<file path="config.mk">
export PLATFORM = asap7
export DESIGN_NAME = pack_16
export DESIGN_NICKNAME = d
export VERILOG_FILES = /design/src/rtl/pack_16.sv
export SDC_FILE = /design/constraint.sdc
export NUM_CORES = 1
export LEC_CHECK = 0
export BUFFER_PORTS_ARGS = -buffer_cell BUFx2_ASAP7_75t_R
export CAP_MARGIN = 20
export CORE_MARGIN = 0.5
export CORE_UTILIZATION = 40
export CORNER = TC
export CTS_CLUSTER_SIZE = 14
export DETAILED_ROUTE_END_ITERATION = 12
export GPL_ROUTABILITY_DRIVEN = 0
export PLACE_DENSITY = 0.65
export SLEW_MARGIN = 20
export SYNTH_ARGS = -nofsm -noshare
export SYNTH_HDL_FRONTEND = slang
export SYNTH_SLANG_ARGS = --single-unit
</file>
<file path="constraint.sdc">
# times in ps, capacitances in fF
create_clock -name ACLK -period 500 [get_ports ACLK]
set_input_delay 100 -clock ACLK [delete_from_list [all_inputs] [get_ports ACLK]]
set_output_delay 100 -clock ACLK [all_outputs]
set_load 0.5 [all_outputs]
</file>
<file path="src/rtl/pack_16.sv">
// Byte-to-16-bit packer feeding the SHA3 pad stage; tuser/tlast mark the valid nibble count of the final word.
// Optional PACK16_HALF_CHK_EN adds a sticky err output for half bytes seen without tlast.
module pack_16 (
  input  logic        ACLK,
  input  logic        ARESET,
  input  logic [7:0]  s_tdata,
  input  logic        s_tvalid,
  output logic        s_tready,
  input  logic        s_tlast,
  input  logic        s_thalf,
  output logic [15:0] m_tdata,
  output logic        m_tvalid,
  input  logic        m_tready,
  output logic        m_tlast,
  output logic [2:0]  m_tuser
`ifdef PACK16_HALF_CHK_EN
  ,
  output logic        err
`endif
);

  localparam logic [2:0] FULL_CODE = 3'd4;

  typedef enum logic {FILL, FLUSH} state_t;

  state_t      state_q, state_d;
  logic [7:0]  acc_q, acc_d;
  logic        have_q, have_d;
  logic        m_tvalid_q, m_tvalid_d;
  logic [15:0] m_tdata_q, m_tdata_d;
  logic        m_tlast_q, m_tlast_d;
  logic [2:0]  m_tuser_q, m_tuser_d;
  logic        can_load;
  logic        accept;

  assign can_load = !m_tvalid_q || m_tready;
  assign s_tready = !ARESET && (state_q == FILL) && can_load;
  assign accept   = s_tvalid && s_tready;

  always_comb begin
    state_d    = state_q;
    acc_d      = acc_q;
    have_d     = have_q;
    m_tvalid_d = m_tvalid_q && !m_tready;
    m_tdata_d  = m_tdata_q;
    m_tlast_d  = m_tlast_q;
    m_tuser_d  = m_tuser_q;
    if (state_q == FLUSH) begin
      // Empty final word so the pad stage always sees a terminating word
      if (can_load) begin
        m_tvalid_d = 1'b1;
        m_tdata_d  = 16'h0000;
        m_tuser_d  = 3'd3;
        m_tlast_d  = 1'b1;
        state_d    = FILL;
      end
    end else if (accept) begin
      case ({have_q, s_tlast, s_thalf})
        3'b000, 3'b001: begin
          acc_d  = s_tdata;
          have_d = 1'b1;
        end
        3'b100, 3'b101: begin
          m_tvalid_d = 1'b1;
          m_tdata_d  = {s_tdata, acc_q};
          m_tuser_d  = FULL_CODE;
          m_tlast_d  = 1'b0;
          have_d     = 1'b0;
        end
        3'b010: begin
          m_tvalid_d = 1'b1;
          m_tdata_d  = {8'h00, s_tdata};
          m_tuser_d  = 3'd1;
          m_tlast_d  = 1'b1;
        end
        3'b011: begin
          m_tvalid_d = 1'b1;
          m_tdata_d  = {12'h000, s_tdata[3:0]};
          m_tuser_d  = 3'd2;
          m_tlast_d  = 1'b1;
        end
        3'b111: begin
          m_tvalid_d = 1'b1;
          m_tdata_d  = {4'h0, s_tdata[3:0], acc_q};
          m_tuser_d  = 3'd0;
          m_tlast_d  = 1'b1;
          have_d     = 1'b0;
        end
        3'b110: begin
          m_tvalid_d = 1'b1;
          m_tdata_d  = {s_tdata, acc_q};
          m_tuser_d  = FULL_CODE;
          m_tlast_d  = 1'b0;
          have_d     = 1'b0;
          state_d    = FLUSH;
        end
        default: ;
      endcase
    end
  end

  always_ff @(posedge ACLK) begin
    if (ARESET) begin
      state_q    <= FILL;
      acc_q      <= 8'h00;
      have_q     <= 1'b0;
      m_tvalid_q <= 1'b0;
      m_tdata_q  <= 16'h0000;
      m_tlast_q  <= 1'b0;
      m_tuser_q  <= 3'd0;
    end else begin
      state_q    <= state_d;
      acc_q      <= acc_d;
      have_q     <= have_d;
      m_tvalid_q <= m_tvalid_d;
      m_tdata_q  <= m_tdata_d;
      m_tlast_q  <= m_tlast_d;
      m_tuser_q  <= m_tuser_d;
    end
  end

  assign m_tvalid = m_tvalid_q;
  assign m_tdata  = m_tdata_q;
  assign m_tlast  = m_tlast_q;
  assign m_tuser  = m_tuser_q;

`ifdef PACK16_HALF_CHK_EN
  logic err_q, err_d;

  always_comb begin
    err_d = err_q || (accept && s_thalf && !s_tlast);
  end

  always_ff @(posedge ACLK) begin
    if (ARESET) err_q <= 1'b0;
    else        err_q <= err_d;
  end

  assign err = err_q;
`endif

endmodule
</file>
==> results of run 1 <==
==> power by group <==
part | total, mW | internal [mW] | leakage, nW | switching, mW
Sequential | 0.0807 | 0.0782 | 6.88 | 0.00246
Combinational | 0.0243 | 0.0109 | 15.7 | 0.0134
Clock | 0.0462 | 0.0224 | 0.784 | 0.0238
==> final timing paths <==
check          endpoint  cells past startpoint     from  slack [ps]
min reg2reg     m_tlast                      1  m_tlast          59
max reg2reg  m_tdata[0]                      5   have_q         196
max            s_tready                      3  state_q         156
min             m_tlast                      1  m_tlast          59
==> cells by family (layout without fill, tap and decap cells) <==
kind of cell,Yosys count,after routing,synth area share (%)
AND/OR/NAND/NOR,52,52,22.0
flip-flops,31,31,38.2
AO/OA/AOI/OAI,55,55,27.6
buffers and inverters,48,80,12.2
==> cell usage in the layout (no fill, tap or decap), types with 2 or more instances in the layout <==
cell type | Yosys | layout
AND5x1 | 5 | 5
AO33x2 | 2 | 2
AND3x1 | 5 | 5
NAND2x1 | 3 | 3
OR3x1 | 9 | 9
AO21x1 | 18 | 18
DFFHQNx1 | 31 | 31
INVx1 | 34 | 34
OA21x2 | 2 | 2
AND2x2 | 2 | 2
AOI211x1 | 3 | 3
AO31x2 | 4 | 4
NOR2x1 | 18 | 18
OA211x2 | 7 | 7
OAI21x1 | 10 | 10
BUFx3 | 2 | 2
BUFx2 | 6 | 42
AOI21x1 | 8 | 8
AND4x1 | 7 | 7
==> cell usage after synthesis <==
| cell | instances | area, um^2 |
|---|---|---|
| NAND2x1 | 3 | 0.262 |
| BUFx6f | 5 | 0.729 |
| INVx2 | 1 | 0.0583 |
| AND5x2 | 1 | 0.292 |
| OA21x2 | 2 | 0.204 |
| BUFx2 | 6 | 0.437 |
| AO21x1 | 18 | 1.57 |
| AO31x2 | 4 | 0.933 |
| BUFx3 | 2 | 0.175 |
| AND3x1 | 5 | 0.437 |
| AOI21x1 | 8 | 0.933 |
| NOR2x1 | 18 | 1.57 |
| AO33x2 | 2 | 0.292 |
| OA211x2 | 7 | 0.816 |
| OR3x1 | 9 | 0.787 |
| DFFHQNx1 | 31 | 9.04 |
| AND4x1 | 7 | 0.714 |
| AND5x1 | 5 | 0.583 |
| OAI21x1 | 10 | 1.17 |
| AO21x2 | 1 | 0.102 |
| AND2x2 | 2 | 0.175 |
| NAND3x2 | 1 | 0.292 |
| AOI211x1 | 3 | 0.525 |
| OR2x2 | 1 | 0.0875 |
| INVx1 | 34 | 1.49 |
==> per-stage QoR <==
step | instances | util (%)
2_1_floorplan | 186 | -
3_3_place_gp | 266 | 46.4
3_5_place_dp | 266 | 46.4
4_1_cts | 274 | 47.6
5_1_grt | 274 | 47.6
6_report | 274 | 47.6
==> worst max-delay path, stage by stage (launching register included) <==
cell and delay [ps]:
DFFHQNx1 106, OA21x2 46, AND2x2 24, BUFx2 17
==> sequential cells by signal, indices dropped and copies added (netlist names) <==
| signal | count |
|---|---|
| m_tvalid | 1 |
| have_q | 1 |
| state_q | 1 |
| m_tlast | 1 |
| m_tdata | 16 |
| m_tuser | 3 |
| acc_q | 8 |
==> area by class of cell <==
| type | instances | share of cell area [%] |
|---|---|---|
| Multi-Input combinational cell | 107 | 42.9 |
| Sequential cell | 31 | 33.0 |
| Timing Repair Buffer | 37 | 9.95 |
| Tap cell | 56 | 5.96 |
| Inverter | 35 | 5.64 |
| Clock buffer | 8 | 2.61 |
==> per-layer routing <==
metal  GRT usage (%)  vias up
M1                 -      692
M2              15.5      801
M3              12.2       60
M4              2.71       29
M5              3.17        0
M6                 0        0
M7                 0        -
==> results.md, run 1 <==
Status:
- The run finished with clean final reports.

Route:
- After detailed routing, the number of remaining DRC violations is 0.
- The total wire length after detailed routing is between 300 and 400 um.
- The top metal layer carrying routed signals is M5.
- The per-cell via count in the routed design is 5.77.
- Detailed routing placed a total of between 150 and 200 um of wire on M3.
- The mean routed wirelength per cell is approximately 1.4 um.
- The first routing iteration left 25 violations.
- The first detailed-routing pass took 4 iterations.
- The wire length on M4 is about 21 um.
- The count of vias placed by the detailed router is 1,582.
- The number of nets with antenna violations after detailed routing is 0.
- After detailed routing, the wire length on M2 is 170 um.

Final layout:
- In the final layout, the multi-input gates occupy between 10 and 15 um^2.
- The number of nets in the finished design is 231.
- The fraction of layout cells with a size suffix above 1 is slightly above 30%.
- Across the whole layout, storage elements account for approximately 9.0 um^2.
- The number of antenna diodes in the final layout is 0.
- The area added between synthesis and finish is 15.8%.
- Fill cells in the final layout number 334.
- The final cell area excluding filler cells is approximately 27 um^2.

Timing:
- For the finished layout, the period the worst path requires is about 340 ps.
- For the pin with the worst max-slew slack, the measured transition is approximately 140 ps.
- For the final database, setup skew stands at about 4.8 ps.
- In the finished design, the share of the clock period the worst path needs comes to slightly below 70%.
- The max-slew headroom at the worst pin is a little under three fifths.
- Setup slack closes at between 150 and 200 ps.
- The setup violation total in the final timing report is 0.
- The tightest hold path in the finished design has a slack of just under 60 ps.
- The accumulated negative setup slack is 0 ps.
- The total count of hold-check failures in the final report is 0.
- The final-report max-slew violation count was 0.
- Setup repair after global routing left no endpoint under its margin.
- The achievable clock frequency is 2910 MHz.

Setup path:
- The maximum net fanout on the critical path is 18.
- The kind of end point of the critical path is a primary output.
- The nature of the critical path startpoint is a register.
- The type of the worst setup path is reg -> out.
- The required time of the critical path is about 400 ps.
- At the worst endpoint, the arrival time is approximately 240 ps.

Power and ir drop:
- The leakage power of the design is approximately 23 nW.
- IR analysis of the VDD net gives a maximum drop of approximately 0.0013 V.
- Total power for the finished layout comes to 0.151 mW.
- Dividing total power by cell area gives a power density of between 5000 and 6000 nW/um^2.

Clock tree:
- The deepest clock path buffer count is 2.
- TritonCTS built the clock tree.
- The H-tree was split into 2 levels.
- The number of clock sinks is 31.
- At the later pin of the worst-skew pair, clock insertion delay measures around 50 ps.
- After clock tree synthesis, the clock-pin slew on the worst setup and hold paths is between 20 and 30 ps.
- In this run, CTS created clock tree buffers numbering 5.
- In this run the post-CTS setup repair buffer count came out at 0.
- Buffers inserted to repair hold after CTS numbered 0.
- The clock root buffer master is BUFx2.
- The number of instances resized during post-cts repair is 0.

Global routing:
- Global routing consumed, over all layers together, 6.82% of the routing resources.
- The global-route wire length before repair is ~650 um.
- The via count of the first global-routing pass came to between 1,500 and 2,000.
- Entering global routing, the biggest net connects 29 pins.
- Summed over all layers, the global routing overflow is 0.

Floorplan:
- For this design the top-level I/O count stands at 36.
- The die covers ~76 um^2.
- The initial core utilization is between 40% and 50%.
- In this run the vertical extent of the chip is ~8.7 um.
- The floorplan row count is 28.
- Measured along the x axis, the die boundary spans 8.69 um.
- The region available for standard cell placement spans 57.6 um^2.

Synth:
- When the netlist entered floorplanning its net count stood at 200.
- The count of warnings emitted by yosys is 1.
- In this run, distinct cell masters in the synthesized netlist total 25.
- The post-synth design cell area is between 20 and 25 um^2.
- The share of the Yosys chip area taken by registers is between 30% and 40%.
- After synthesis the netlist holds a flip-flop and latch count of 31.
- A synthesized cell averages between 0.1 and 0.15 um^2.
- Counting every instance in the synthesized netlist gives 186.

Placed design:
- The count of buffers added on input and output ports is 35.
- The total placed instance area is about 27 um^2.
- OpenSTA, run right after detailed placement, puts the worst setup slack at about 160 ps.
- Detailed placement ended at an HPWL of 286 um.

Hold path:
- The worst hold path belongs to the class reg -> reg.

Flow run:
- The max capacitance violation total is 0.
(Power assumes the default switching activity.)
==> run 2, diff against run 1 <==
--- a/config.mk
+++ b/config.mk
@@ -5,6 +5,7 @@
 export SDC_FILE = /design/constraint.sdc
 export NUM_CORES = 1
 export LEC_CHECK = 0
+export ABC_AREA = 1
 export BUFFER_PORTS_ARGS = -buffer_cell BUFx2_ASAP7_75t_R
 export CAP_MARGIN = 20
 export CORE_MARGIN = 0.5
==> constraint.sdc (replaced) <==
# times in ps, capacitances in fF
create_clock -name ACLK -period 360 [get_ports ACLK]
set_input_delay 72 -clock ACLK [delete_from_list [all_inputs] [get_ports ACLK]]
set_output_delay 72 -clock ACLK [all_outputs]
set_load 0.5 [all_outputs]
==> run 2 against run 1 <==
Total power up 51%. First-iteration DRC count unchanged. Core utilization down 0.86 points. Register-to-register slack worse by 120 ps. Sequential cell count unchanged. Area after synthesis up 12%. Synthesized cell count up 16%.
==> results.md, run 2 <==
Synth:
- The fraction of post-synthesis cell area in the top cell type by area is 34.0%.
- The register area share after synthesis is 34.0%.
- Counting every net in the synthesized netlist gives 230.
- For this run, the number of Yosys warnings is 1.
- Of all cell types, the one taking the most synthesized area is DFFHQNx1.
- The post-synth design cell area is approximately 27 um^2.
- The most common cell in the synthesized netlist is INVx1.
- The proportion of synthesized flip-flops having asynchronous set or reset is 0%.
- The number of different library cells in the post-synthesis netlist is 21.
- Dividing the synthesized area by the synthesized cell count gives between 0.1 and 0.15 um^2.
- The number of instances in the synthesized netlist is approximately 220.
- The flip-flop and latch count after synthesis is 31.
- Ranked by instance count, the synthesized netlist is headed by 39 x INVx1, 31 x DFFHQNx1, 23 x AOI21x1.
- Among all flip-flop cells after synthesis, the most frequent one is DFFHQNx1.
- Ranked by total cell area, the synthesized netlist is headed by DFFHQNx1 34%, AOI21x1 10%, OAI21x1 9.2%.

Setup path:
- The sum of buffers and inverters on the critical path is 3.
- The nature of the critical path startpoint is a register.
- Traced cell by cell, the critical path runs through INVx2, NOR2x2, INVx2, AOI21x1, BUFx3, OAI21x1, NOR2x2.
- The kind of end point of the critical path is a register.
- The largest delay contributor family on the critical path is buffers and inverters.
- For flop-to-flop paths, the worst setup slack is between 70 and 80 ps.
- Measured in cells, the most critical reg-to-reg path has a length of 7.
- The type of the worst setup path is reg -> reg.
- In this design, the stage delay of the slowest critical-path cell is around 86 ps.
- The endpoint identified for the worst register-to-register timing path is m_tdata[8].
- At the worst endpoint, the required time is approximately 400 ps.
- In this run the critical register-to-register path is launched from have_q.
- The maximum net fanout on the critical path is 20.
- STA puts the critical path data arrival time at around 320 ps.
- In this run the worst setup path begins at have_q.
- The slowest stage of the critical path belongs to the cell DFFHQNx1.

Final layout:
- The filler cell count in the final layout is roughly 380.
- The non-filler instance count after layout is 312.
- The final design utilization is approximately 47%.
- The flip-flop count of the largest register, all copies and words added is 16.
- The most common cell after layout, fill and taps aside is BUFx2.
- The area added between synthesis and finish is 15.5%.
- Leaving out fill and tap cells, the most frequent cells in the layout are 42 x BUFx2, 39 x INVx1, 31 x DFFHQNx1.
- The fraction of layout cells with a size suffix above 1 is between 20% and 30%.
- For this run, the post-layout net count is roughly 270.
- The total inserted antenna cells is 0.

Floorplan:
- The die covers approximately 84 um^2.
- Row generation in the floorplan step produced 30 rows.
- 36 I/O pins were placed.
- The floorplan step set the die height to approximately 9.1 um.
- For this configuration, the core starts out at a cell density of around two fifths.
- From left edge to right edge, the die measures 9.15 um.
- The total area inside the core boundary comes to 65.6 um^2.

Global routing:
- The global-route wire length before repair is between 700 and 800 um.
- The maximum number of pins on one net before global-route repair is 21.
- The via count of the first global-routing pass is roughly 1,600.
- Global routing used approximately 6.6% of the available tracks.
- The total overflow reported by the global router is 0.

Placed design:
- The detailed placer's ending HPWL is between 300 and 400 um.
- During placement, the flow inserted port buffers numbering 35.
- The number of placed instances with taps included is ~300.

Flow run:
- The tool flagged a number of max-cap violations equal to 0.

Clock tree:
- The clock root buffer master is BUFx2.
- The number of clock sinks is 31.
- The number of post-CTS setup repair buffers is 0.
- The H-tree was split into 2 levels.
- For the worst-skew pair, the clock arrives at the later sink with an insertion delay of between 50 and 60 ps.
- TritonCTS built the clock tree.
- Clock-pin slew was measured on the worst setup and hold paths at 29 ps.
- The number of buffers inserted during clock tree synthesis is 5.
- The hold buffer count at cts is 0.
- Post-CTS repair changed the size of 0 cells.
- The clock passes through at most 2 buffers.

Timing:
- Clock skew on the completed layout was measured at between 4 and 5 ps.
- The transition at the pin with the smallest max-transition slack is 89.5 ps.
- The final cycle utilization of the critical path is roughly four fifths.
- The achievable clock frequency is ~3500 MHz.
- The final-report max-slew violation count was 0.
- Subtracting the final worst setup slack from the clock period gives roughly 290 ps.
- The max-slew headroom at the worst pin is just over 70%.
- Hold timing on the final database bottoms out at a slack of between 40 and 50 ps.
- Setup repair after global routing left no endpoint under its margin.
- The accumulated negative setup slack is 0 ps.
- The total count of hold-check failures in the final report was 0.
- The setup violation total in the final timing report is 0.

Status:
- The flow ran to the end, and the final reports show no timing, DRC or antenna violations.

Power and ir drop:
- Summed over all cells, the static leakage comes to about 25 nW.
- The peak supply drop is approximately 0.0014 V.
- The power per unit of standard cell area is between 7000 and 8000 nW/um^2.

Route:
- After detailed routing, the number of remaining DRC violations is 0.
- The mean routed wirelength per cell is between 1 and 1.5 um.
- The count of vias placed by the detailed router is ~1,700.
- The number of nets with antenna violations after detailed routing is 0.
- The detailed-router iteration count before antenna repair is 2.
- The per-cell via count in the routed design is ~5.5.
- The total wire length after detailed routing is 420 um.
- In this run, the number of DRC markers left after iteration 0 of detailed routing was 25.

Hold path:
- The launch instance of the worst min-delay path is ARESET.
- The hold-critical path depth is 2.
- The worst hold path terminates at state_q.
- The tightest min-delay check is of the in -> reg type.
-- run 2: cell type report --
| type | instances | area (um^2) | area share [%] |
|---|---|---|---|
| Multi-Input combinational cell | 129 | 14.1 | 45.9 |
| Sequential cell | 31 | 9.04 | 29.5 |
| Timing Repair Buffer | 41 | 3.08 | 10.0 |
| Inverter | 43 | 2.03 | 6.61 |
| Tap cell | 60 | 1.75 | 5.70 |
| Clock buffer | 8 | 0.714 | 2.33 |
-- run 2: how the worst max path moves through the flow --
stage                  end  depth (start not counted)  slack (ps)
2_1_floorplan  m_tdata[10]                          6         123
3_3_place_gp   m_tdata[11]                          7          67
3_5_place_dp   m_tdata[11]                          7          64
4_1_cts        m_tdata[11]                          7          73
5_1_grt         m_tdata[6]                          7          59
6_report        m_tdata[8]                          7          74
-- run 2: per-stage QoR --
stage / cell area (um^2) / power [mW] / setup slack [ps]
2_1_floorplan: 26.6 / 0.159 / 123
3_3_place_gp: 30.0 / 0.168 / 66.8
3_5_place_dp: 30.0 / 0.168 / 64.2
4_1_cts: 30.7 / 0.231 / 73.4
5_1_grt: 30.7 / 0.236 / 59.5
6_report: 30.7 / 0.228 / 74.3
-- run 2: per-layer routing --
metal | track usage [%] | vias to the layer above | wire [um]
M5 | 2.90 | 0 | 16
M3 | 12.0 | 66 | 194
M2 | 15.2 | 884 | 183
M7 | 0 | - | 0
M1 | - | 740 | -
M6 | 0 | 0 | 0
M4 | 2.26 | 26 | 25
-- run 2: cell families (layout without fill, tap and decap cells) --
group	Yosys count	after routing	share of synthesized area [%]
buffers and inverters	56	92	13.0
DFF	31	31	34.0
AOI/OAI and AO/OA	56	56	23.3
and+or+nand+nor	73	73	29.6
-- run 2: report_power, final --
part           internal [mW]  total (mW)  switching [mW]  leakage (nW)
combinational         0.0199      0.0517          0.0318          17.1
sequential             0.109       0.111         0.00267          6.88
clock                 0.0311      0.0652          0.0342         0.784
